===== src/rtl/go_pkg.sv =====
// Shared board definitions for the board receive path and the bus/array
// converter: board geometry, cell encodings, framing defaults, cell checks.
package go_pkg;

    localparam int BOARD_DIM  = 9;
    localparam int CELL_W     = 2;
    localparam int BOARD_BITS = BOARD_DIM * BOARD_DIM * CELL_W;

    localparam logic [7:0] SYNC_BYTE_DEF = 8'hA5;

    typedef enum logic [CELL_W-1:0] {
        EMPTY   = 2'b00,
        BLACK   = 2'b01,
        WHITE   = 2'b10,
        INVALID = 2'b11
    } cell_t;

    typedef enum logic [1:0] {
        HUNT    = 2'd0,
        PAYLOAD = 2'd1,
        CSUM    = 2'd2
    } rx_state_t;

    // True when any of the four 2-bit fields of the byte carries the
    // reserved code 11.
    function automatic logic byte_has_invalid_cell(input logic [7:0] b);
        logic bad;
        bad = 1'b0;
        for (int k = 0; k < 8 / CELL_W; k++) begin
            if (cell_t'(b[k*CELL_W +: CELL_W]) == INVALID) begin
                bad = 1'b1;
            end
        end
        return bad;
    endfunction

endpackage


===== src/rtl/board_rx_assembler.sv =====
// Framed byte stream to packed 9x9 board bus. Hunts for the sync byte,
// shifts in the payload MSB first, checks cell codes, pad bits and the XOR
// checksum, and only then publishes the new board. A stalled frame is
// abandoned after TIMEOUT_CYCLES idle cycles.
module board_rx_assembler
    import go_pkg::*;
#(
    parameter logic [7:0] SYNC_BYTE      = SYNC_BYTE_DEF,
    parameter int         PAYLOAD_BYTES  = 21,
    parameter int         TIMEOUT_CYCLES = 1000000
) (
    input  logic                  clk_in,
    input  logic                  rst_n,
    input  logic [7:0]            byte_in,
    input  logic                  byte_valid_in,
    output logic [BOARD_BITS-1:0] board_out,
    output logic                  board_valid_out,
    output logic                  frame_err_out,
    output logic                  busy_out
);

    localparam int                IDLE_W     = $clog2(TIMEOUT_CYCLES + 1);
    localparam logic [IDLE_W-1:0] IDLE_LIMIT = IDLE_W'(TIMEOUT_CYCLES);
    localparam logic [IDLE_W-1:0] IDLE_ONE   = IDLE_W'(1);
    localparam logic [4:0]        LAST_IDX   = 5'(PAYLOAD_BYTES - 1);

    rx_state_t             state;
    logic [BOARD_BITS-1:0] asm_bus;
    logic [4:0]            count;
    logic [7:0]            csum;
    logic                  bad_cell;
    logic                  bad_pad;
    logic [IDLE_W-1:0]     idle;

    logic                  last_byte;
    logic                  cell_bad;
    logic                  pad_bad;
    logic [IDLE_W-1:0]     idle_next;
    logic                  timeout_hit;
    logic                  frame_good;

    // Per-byte checks and idle-timer bookkeeping for the current cycle.
    // The final payload byte carries a single cell in [7:6]; the rest is pad.
    always_comb begin
        last_byte   = (count == LAST_IDX);
        cell_bad    = last_byte ? byte_has_invalid_cell({byte_in[7:6], 6'b0})
                                : byte_has_invalid_cell(byte_in);
        pad_bad     = last_byte && (byte_in[5:0] != 6'd0);
        idle_next   = (idle == IDLE_LIMIT) ? idle : idle + IDLE_ONE;
        timeout_hit = !byte_valid_in && (idle_next == IDLE_LIMIT);
        frame_good  = (byte_in == csum) && !bad_cell && !bad_pad;
    end

    // Framing FSM with assembly register, running checksum and idle timer;
    // all outputs are registered and pulses last exactly one cycle.
    always_ff @(posedge clk_in or negedge rst_n) begin
        if (!rst_n) begin
            state           <= HUNT;
            asm_bus         <= '0;
            count           <= 5'd0;
            csum            <= 8'd0;
            bad_cell        <= 1'b0;
            bad_pad         <= 1'b0;
            idle            <= '0;
            board_out       <= '0;
            board_valid_out <= 1'b0;
            frame_err_out   <= 1'b0;
            busy_out        <= 1'b0;
        end else begin
            board_valid_out <= 1'b0;
            frame_err_out   <= 1'b0;
            case (state)
                HUNT: begin
                    // Anything other than the sync byte is line noise here.
                    if (byte_valid_in && (byte_in == SYNC_BYTE)) begin
                        state    <= PAYLOAD;
                        busy_out <= 1'b1;
                        count    <= 5'd0;
                        csum     <= 8'd0;
                        bad_cell <= 1'b0;
                        bad_pad  <= 1'b0;
                        idle     <= '0;
                    end
                end
                PAYLOAD: begin
                    if (byte_valid_in) begin
                        // Full bytes shift in whole; the last byte only
                        // contributes its cell bits so the register lines up
                        // exactly with the 162-bit board bus.
                        if (last_byte) begin
                            asm_bus <= {asm_bus[BOARD_BITS-3:0], byte_in[7:6]};
                            state   <= CSUM;
                        end else begin
                            asm_bus <= {asm_bus[BOARD_BITS-9:0], byte_in};
                        end
                        csum  <= csum ^ byte_in;
                        count <= count + 5'd1;
                        idle  <= '0;
                        if (cell_bad) begin
                            bad_cell <= 1'b1;
                        end
                        if (pad_bad) begin
                            bad_pad <= 1'b1;
                        end
                    end else if (timeout_hit) begin
                        frame_err_out <= 1'b1;
                        state         <= HUNT;
                        busy_out      <= 1'b0;
                        count         <= 5'd0;
                        idle          <= '0;
                    end else begin
                        idle <= idle_next;
                    end
                end
                CSUM: begin
                    if (byte_valid_in) begin
                        if (frame_good) begin
                            board_out       <= asm_bus;
                            board_valid_out <= 1'b1;
                        end else begin
                            frame_err_out <= 1'b1;
                        end
                        state    <= HUNT;
                        busy_out <= 1'b0;
                        count    <= 5'd0;
                        idle     <= '0;
                    end else if (timeout_hit) begin
                        frame_err_out <= 1'b1;
                        state         <= HUNT;
                        busy_out      <= 1'b0;
                        count         <= 5'd0;
                        idle          <= '0;
                    end else begin
                        idle <= idle_next;
                    end
                end
                default: begin
                    state    <= HUNT;
                    busy_out <= 1'b0;
                end
            endcase
        end
    end

endmodule


===== config.mk =====
export PLATFORM = asap7
export DESIGN_NAME = board_rx_assembler
export DESIGN_NICKNAME = d
export VERILOG_FILES = /design/src/rtl/go_pkg.sv /design/src/rtl/board_rx_assembler.sv
export SDC_FILE = /design/constraint.sdc
export NUM_CORES = 1
export LEC_CHECK = 0
export ABC_AREA = 1
export BUFFER_PORTS_ARGS = -buffer_cell BUFx2_ASAP7_75t_R
export CORE_ASPECT_RATIO = 1.25
export CORE_MARGIN = 1
export CORE_UTILIZATION = 35
export CORNER = BC
export DETAILED_ROUTE_END_ITERATION = 8
export GPL_ROUTABILITY_DRIVEN = 0
export SLEW_MARGIN = 25
export SYNTH_ARGS = -nofsm -noshare
export SYNTH_HDL_FRONTEND = slang
export SYNTH_SLANG_ARGS = --single-unit

===== constraint.sdc =====
# times in ps, capacitances in fF
create_clock -name clk_in -period 326 [get_ports clk_in]
set_input_delay 81.5 -clock clk_in [delete_from_list [all_inputs] [get_ports clk_in]]
set_output_delay 81.5 -clock clk_in [all_outputs]
set_load 2 [all_outputs]

* Word-level counts from Yosys, hierarchy flattened
Index checks and enable logic that the tools add are counted.
Operators by class: add/sub/neg operators 2, equality and inequality tests 17, mux-type cells 46, bitwise gates (word level) 1, reduce and logical (&&, ||, !) cells 23
Operator list (count):
- $mux 162 | 1
- $mux 20 | 4
- $eq 20x20->1 const B | 2
- $pmux 20 s2 | 1
- $mux 1 | 22
- $add 20x1->20 const B | 1
- $mux 5 | 4
- $mux 8 | 2
- $pmux 8 s2 | 1
- $pmux 5 s3 | 1
- $eq 2x2->1 const B | 5
- $mux 2 | 5
- $ne 2x2->1 const B | 5
- $reduce_and 2->1 | 5
- $eq 8x8->1 | 1
- $eq 8x8->1 const B | 1
- $reduce_and 4->1 | 2
- $xor 8x8->8 | 1
- $pmux 1 s2 | 3
- $pmux 2 s3 | 1
- $reduce_and 3->1 | 2
- $reduce_bool 6->1 | 1
- $add 5x1->5 const B | 1
- $eq 5x5->1 const B | 1
- 9 further kinds | 16
Word-level totals: register bits after elaboration 364, input bits 11, output and inout port bits 165, word-level logic and storage cells 100

* Longest topological paths before layout
Gate-level depths: netlist of the first run.
word-level depth 9, gate-level depth with buffers 13, depth with buffers taken out 12

* Worst setup path after synthesis of the first run
Ideal clock, no wire load.
path kind input port to flip-flop, start in byte_in[1], end reg idle[17], library setup time 15.0 ps, data arrival time 260.0 ps, data required time 311.0 ps, path slack 50.9 ps, stages 11, buffers on the path 2, cell sequence INVx1 > AND3x1 > AND4x1 > NOR2x1 > INVx1 > OA21x2 > BUFx3 > INVx2 > BUFx2 > OR2x2 > OAI21x1
On the way: word-level cells in the longest chain between the ends 4
RTL lines:
- start, declared | line board_rx_assembler.sv:14 | input logic [7:0] byte_in,
- $eq 8x8->1 | line board_rx_assembler.sv:75 | if (byte_valid_in && (byte_in == SYNC_BYTE)) begin
- $logic_and 1x1->1 | line board_rx_assembler.sv:75
- $ne 2x2->1 (no line)
- $reduce_and 2->1 (no line)
- end signal, assigned | line board_rx_assembler.sv:112 | idle <= idle_next;
- end signal, assigned | line board_rx_assembler.sv:134 | idle <= idle_next;
- end, declared | line board_rx_assembler.sv:33 | logic [IDLE_W-1:0] idle;
Every way passes these cells. A chain may end at the register's enable or synchronous reset.

* Worst setup path in the final report of the first run
start reg state[0], end reg asm_bus[132]
On the way: word-level cells in the longest chain between the ends 2
RTL lines:
- start, declared | line board_rx_assembler.sv:27 | rx_state_t state;
- start signal, assigned | line board_rx_assembler.sv:58 | state <= HUNT;
- start signal, assigned | line board_rx_assembler.sv:76 | state <= PAYLOAD;
- start signal, assigned | line board_rx_assembler.sv:92 | state <= CSUM;
- $eq 2x1->1 | line board_rx_assembler.sv:72 | case (state)
- $reduce_and 2->1 (no line)
- end signal, assigned | line board_rx_assembler.sv:91 | asm_bus <= {asm_bus[BOARD_BITS-3:0], byte_in[7:6]};
- end signal, assigned | line board_rx_assembler.sv:94 | asm_bus <= {asm_bus[BOARD_BITS-9:0], byte_in};
- end, declared | line board_rx_assembler.sv:28 | logic [BOARD_BITS-1:0] asm_bus;
Every way passes these cells.

==> impl_metrics.csv, run 1 <==
group,metric,value,unit
outcome,status,"finished, final reports clean",
detailed_routing,dr_wl_m3,3090,um
die,ios,176,
critical_path,cp-endpoint,"asm_bus[132]$_DFFE_PN0P_",
sta,setup_tns,0,ps
finish,final_cell_mix,"493 x AO21x1, 364 x DFFASRHQNx1, 364 x TIEHIx1",
logic_synthesis,synth_compound_area_share,25.9,%
die,core,746,um^2
logic_synthesis,synthTopCellsByArea,"DFFASRHQNx1 52%, AO21x1 16%, OAI21x1 6.1%",
logic_synthesis,netlist_instances,1836,
sta,maxSlewHeadroom,5.28,%
logic_synthesis,synth_top_area_cell,"DFFASRHQNx1",
power_and_ir_drop,total_power,5.02,mW
logic_synthesis,synthSimpleGateAreaFrac,12.4,%
worst_hold_path,hp-class,"in -> async",
critical_path,reg2reg_setup_slack,20,ps
detailed_routing,post_drt_wl_per_cell,2.27,um
clock_tree,cts.htree.levels,1,
die,placementRows,113,
finish,n_fill_cell,3723,
detailed_routing,drt_iter0_drc,522,
global_routing,grt_max_degree,100,
critical_path,startpoint,"state[0]$_DFFE_PN0P_",
die,dieArea,866,um^2
detailed_routing,drt-m2-wl,2230,um
sta,timing.fmax,3.27,GHz
logic_synthesis,ys.warnings.count,1,
power_and_ir_drop,ir_drop,5330,uV
logic_synthesis,yosysSeqAreaShare,52.4,%
detailed_routing,drc_errors,0,
logic_synthesis,yosys.area.top_type_share,52.4,%
detailed_routing,route.m4.wl,401,um
finish,final_util,40.8,%
logic_synthesis,synth_area_per_cell,0.143,um^2
sta,fin_skew,9.31,ps
logic_synthesis,synth_flop_cell,"DFFASRHQNx1",
placed_design,place_ws,22.3,ps
clock_tree,clkTransAtPathRegs,15,ps
global_routing,track_usage,7.97,%
clock_tree,cts_buffer_depth,3,
critical_path,worstPathMaxFanout,81,
logic_synthesis,async_reset_ff_share,100,%
power_and_ir_drop,p_per_area,16500,nW/um^2
sta,worst_slack,19.7,ps
critical_path,cp_slowest_cell,"DFFASRHQNx1",
critical_path,reg2regPathDepth,5,
power_and_ir_drop,power.leakage,145,nW
clock_tree,cts_tree,"done",
sta,min_period,306,ps
die,die_y,32.7,um
finish,fin_area,305,um^2
placed_design,hpwl,4140,um
critical_path,required,377,ps
logic_synthesis,synth-seq-cells,364,
finish,drive_gt1_share,16.7,%
logic_synthesis,netlist_area,263,um^2
finish,layout_commonest_cell,"AO21x1",
finish,final_cells,2569,
critical_path,rr_endpoint,"asm_bus[132]$_DFFE_PN0P_",
clock_tree,holdBufCountCts,0,
placed_design,placed_area,296,um^2
detailed_routing,ant_nets,0,
finish,antennaDiodeCount,0,
critical_path,crit_top_cell,"BUFx6f",
detailed_routing,firstDrtPassIters,4,
logic_synthesis,yosys.area_share.adder,0,%
job,cap_violations,0,
clock_tree,cts_resized,0,
finish,nets,2340,
critical_path,crit_path_max_incr_delay,51,ps
sta,hold_ws,11.5,ps
critical_path,crit_path_end_kind,"flop",
clock_tree,cts.sinks,364,
detailed_routing,drt_wl_total,5830,um
sta,period_share,93.9,%
critical_path,critical_path_class,"reg -> reg",
logic_synthesis,synth_comb_area_leader,"compound AO/OA/AOI/OAI gates",
critical_path,startpoint_type,"flop",
placed_design,port_buffers,175,
logic_synthesis,synth_xor_area_share,1.29,%
critical_path,arrival,357,ps
sta,finalMaxSlewViolations,0,
sta,worst_pin_slew,303,ps
critical_path,reg2reg_from,"state[0]$_DFFE_PN0P_",
detailed_routing,num_vias,17800,
clock_tree,numCtsBuffers,20,
die,die_w,26.5,um
global_routing,grt_overflow,0,
clock_tree,clk_latency,73,ps
critical_path,crit_chain,"INVx1 > AND3x4 > BUFx6f > BUFx6f > OAI21x1",
logic_synthesis,synth.distinct_cells,33,
finish,synthToLayoutAreaGrowth,15.8,%
sta,finalSetupViolations,0,
global_routing,grt_pass1_vias,16600,
clock_tree,clock-root-buffer,"BUFx8",
clock_tree,cts_post_setup_buffers_inserted,0,
die,start_util,35.3,%
detailed_routing,avgViaCountPerCell,6.94,
sta,rsz0062_at_grt,"no",
global_routing,grt_pass1_wl,9080,um
sta,hold_viol,0,
placed_design,dp.cells,2532,
[report_power, final]
| group | leakage, nW | switching (mW) | internal (mW) | total, mW |
|---|---|---|---|---|
| clock | 7.86 | 0.616 | 0.651 | 1.27 |
| combinational | 98.2 | 0.746 | 0.604 | 1.35 |
| sequential | 39.3 | 0.511 | 1.89 | 2.40 |
| total | 145 | 1.87 | 3.15 | 5.02 |
[layout make-up]
cell class | instances | area (um^2) | area share, %
Clock buffer | 30 | 7.44 | 2.44
Clock inverter | 6 | 1.28 | 0.421
Inverter | 274 | 12.2 | 3.99
Multi-Input combinational cell | 1076 | 104 | 34.2
Sequential cell | 364 | 138 | 45.3
Tap cell | 226 | 6.59 | 2.16
Tie cell | 364 | 15.9 | 5.22
Timing Repair Buffer | 229 | 19.1 | 6.27
[synthesized netlist by cell type, types with 7 or more instances]
cell           n
AND2x2        12
AND3x1        73
AO21x1       493
AOI21x1       19
BUFx2        110
BUFx3          9
DFFASRHQNx1  364
INVx1        269
NAND2x1       54
NAND3x1       10
NOR2x1       147
NOR3x1         7
OA21x2        62
OAI21x1      138
OR2x2         12
XOR2x2        15
[routing by layer]
| metal | part of all wire [%] | global-route usage (%) | vias to the layer above |
|---|---|---|---|
| M2 | 38 | 18.4 | 10300 |
| M7 | 0 | 0 | - |
| M5 | 1.9 | 1.16 | 0 |
| M1 | - | - | 6577 |
| M3 | 53 | 17.5 | 840 |
| M4 | 6.9 | 1.51 | 115 |
| M6 | 0 | 0 | 0 |
[kinds of logic (layout without fill, tap and decap cells)]
kind of cell | Yosys count | after routing
flops | 364 | 364
xor+xnor | 21 | 21
simple gates | 341 | 341
other cells | 1 | 364
buf+inv | 395 | 539
compound gates | 714 | 714
[how the worst min path moves through the flow]
stage / cells past startpoint / end / slack, ps
5_1_grt: 1 / board_out[36]$_DFFE_PN0P_ / 10
6_report: 1 / board_out[36]$_DFFE_PN0P_ / 11
3_5_place_dp: 1 / csum[7]$_DFFE_PN0P_ / 39
4_1_cts: 1 / board_out[37]$_DFFE_PN0P_ / 9
3_3_place_gp: 1 / csum[1]$_DFFE_PN0P_ / 39
2_1_floorplan: 1 / asm_bus[1]$_DFFE_PN0P_ / 38
[worst max-delay path: cells and delay by family, from the launching register on]
family / cells / cell delay (ps)
buffers and inverters: 3 / 72
DFF: 1 / 51
AOI/OAI and AO/OA: 1 / 32
and+or+nand+nor: 1 / 24
[flip-flops by register name (all words and copies together), names as in the netlist]
| name | count |
|---|---|
| asm_bus | 162 |
| board_out | 162 |
| idle | 20 |
| csum | 8 |
| count | 5 |
| state | 2 |
| bad_cell | 1 |
| bad_pad | 1 |
| board_valid_out | 1 |
| busy_out | 1 |
| frame_err_out | 1 |
(Power assumes the default switching activity.)
==> inputs of run 2 (changes only) <==
- ABC_AREA: 1 -> default
==> run 2 against run 1 <==
  * The run now ends with setup timing unresolved
  * Non-clock buffer count grew 21
  * Combinational power is essentially flat
  * Cell count shrank 4.5%
  * Clock skew shrank 1.4 ps
  * Critical path type unchanged
  * Largest cell class unchanged
  * Largest power group unchanged
  * Highest routed layer unchanged
==> impl_metrics.csv, run 2 <==
group,metric,value,unit
critical_path,arrival,392,ps
sta,finalMaxSlewViolations,0,
power_and_ir_drop,total_power,5.02,mW
clock_tree,clock-root-buffer,"BUFx8",
placed_design,hpwl,4020,um
global_routing,grt_pass1_wl,8710,um
sta,finalSetupViolations,9,
die,dieArea,852,um^2
sta,min_period,330,ps
finish,fin_area,300,um^2
finish,drive_gt1_share,22.5,%
logic_synthesis,synth.distinct_cells,37,
sta,rsz0062_at_grt,"no",
finish,nets,2230,
logic_synthesis,synth_flop_cell,"DFFASRHQNx1",
finish,final_util,40.9,%
sta,fin_skew,7.91,ps
sta,timing.fmax,3.03,GHz
die,die_w,26.3,um
placed_design,place_ws,10.3,ps
logic_synthesis,async_reset_ff_share,100,%
clock_tree,cts_post_setup_buffers_inserted,0,
sta,maxSlewHeadroom,34.5,%
sta,period_share,101,%
critical_path,worstPathMaxFanout,101,
critical_path,critical_path_class,"reg -> reg",
finish,antennaDiodeCount,0,
die,core,733,um^2
clock_tree,cts.sinks,364,
sta,hold_viol,0,
placed_design,port_buffers,175,
logic_synthesis,yosysMostFrequentCell,"DFFASRHQNx1",
worst_hold_path,hp-class,"in -> async",
finish,top_regs,"asm_bus: 162 flops, board_out: 162 flops, idle: 20 flops",
logic_synthesis,ys.warnings.count,1,
placed_design,placed_area,292,um^2
critical_path,crit_path_end_kind,"flop",
die,die_y,32.4,um
outcome,status,"complete, but fails checks",
detailed_routing,drt_wl_total,5630,um
global_routing,grt_overflow,0,
logic_synthesis,netlist_instances,1718,
die,start_util,35.3,%
logic_synthesis,synth_area_per_cell,0.150,um^2
sta,worst_pin_slew,210,ps
critical_path,startpoint_type,"flop",
finish,final_cells,2454,
detailed_routing,avgViaCountPerCell,7.19,
clock_tree,clkTransAtPathRegs,18,ps
clock_tree,cts_tree,"done",
die,placementRows,112,
detailed_routing,drc_errors,0,
placed_design,dp.cells,2422,
critical_path,crit_path_max_incr_delay,61,ps
logic_synthesis,synth_top_area_cell,"DFFASRHQNx1",
sta,setup_tns,-18.9,ps
power_and_ir_drop,power.leakage,178,nW
outcome,violations,"setup timing",
detailed_routing,firstDrtPassIters,4,
clock_tree,cts_resized,0,
die,ios,176,
logic_synthesis,synthTopCellsByArea,"DFFASRHQNx1 53%, AOI22x1 9.2%, OA211x2 7.3%",
critical_path,cp_slowest_cell,"DFFASRHQNx1",
global_routing,grt_pass1_vias,16100,
clock_tree,cts.htree.levels,1,
global_routing,grt_max_degree,102,
finish,n_fill_cell,3555,
detailed_routing,num_vias,17600,
logic_synthesis,yosys.area.top_type_share,53.4,%
critical_path,reg2regPathDepth,5,
logic_synthesis,netlist_area,259,um^2
job,cap_violations,0,
clock_tree,cts_buffer_depth,3,
power_and_ir_drop,p_per_area,16800,nW/um^2
sta,worst_slack,-3.87,ps
clock_tree,clk_latency,71,ps
detailed_routing,drt_iter0_drc,558,
finish,final_cell_mix,"364 x DFFASRHQNx1, 364 x TIEHIx1, 357 x INVx1",
sta,hold_ws,15.0,ps
logic_synthesis,synth-seq-cells,364,
critical_path,required,388,ps
detailed_routing,ant_nets,0,
logic_synthesis,yosysSeqAreaShare,53.4,%
clock_tree,numCtsBuffers,19,
finish,synthToLayoutAreaGrowth,15.9,%
power_and_ir_drop,ir_drop,5470,uV
critical_path,crit_chain,"INVx1 > OR5x2 > BUFx24 > OA211x2 > AO21x1",
global_routing,track_usage,7.77,%
logic_synthesis,yosys-top-cells-count,"364 x DFFASRHQNx1, 357 x INVx1, 178 x NAND2x1",
detailed_routing,post_drt_wl_per_cell,2.30,um
clock_tree,holdBufCountCts,0,
run 2: changes by cell type in the layout (fill, tap and decap cells not counted), moves of 90 or more:
| cell | before | now |
|---|---|---|
| INVx1 | 267 | 357 |
| OA211x2 | 0 | 162 |
| AO21x1 | 493 | 175 |
| AOI22x1 | 0 | 163 |
| NOR2x1 | 147 | 12 |
| OAI21x1 | 138 | 19 |
| NAND2x1 | 54 | 178 |
run 2: cell families after synthesis:
family                     count (synthesis)  synth area share, %
AOI/OAI and AO/OA                        568                 25.9
buffers and inverters                    490                 9.93
DFF                                      364                 53.4
and+or+nand+nor                          281                 9.87
xor gates and xnor gates                  13                0.807
adders and majority gates                  1               0.0508
other                                      1               0.0169
run 2: worst paths after layout:
check	start	endpoint	slack, ps
setup / recovery	count[0]$_DFFE_PN0P_	asm_bus[114]$_DFFE_PN0P_	-4
hold / removal	rst_n	board_out[78]$_DFFE_PN0P_	15
setup reg to reg	count[0]$_DFFE_PN0P_	asm_bus[114]$_DFFE_PN0P_	-4
hold reg to reg	asm_bus[159]$_DFFE_PN0P_	board_out[159]$_DFFE_PN0P_	33
max in group asynchronous	rst_n	board_out[17]$_DFFE_PN0P_	193
min in group clk_in	asm_bus[159]$_DFFE_PN0P_	board_out[159]$_DFFE_PN0P_	33
run 2: worst max-delay path, delay by kind of cell, from the launching register on:
family / cells / cell delay [ps]
compound gates: 2 / 74
flops: 1 / 61
simple gates: 1 / 60
buf+inv: 2 / 54
run 2: area by class of cell:
type                    instances  area, um^2  share of cell area (%)
clock buffers                  24        6.60                    2.20
clock inverters                 8       0.729                   0.243
inverters                     357        15.6                    5.21
multi-input cells             863        95.1                    31.7
flip-flops and latches        364         138                    46.0
well taps                     224        6.53                    2.18
tie cells                     364        15.9                    5.31
repair buffers                250        21.2                    7.07
run 2: power by group:
part | internal (mW) | leakage, nW | switching (mW) | total, mW
registers | 1.96 | 42.4 | 0.514 | 2.47
clock network | 0.588 | 7.11 | 0.592 | 1.18
logic | 0.645 | 128 | 0.722 | 1.37
total | 3.19 | 178 | 1.83 | 5.02
run 2: layer usage:
metal	GRT usage [%]	vias to the layer above	routed length, um
M1	-	6351	-
M2	18.6	10200	2170
M3	16.7	942	2930
M4	1.22	106	417
M5	1.29	0	121
M6	0	0	0
M7	0	-	0
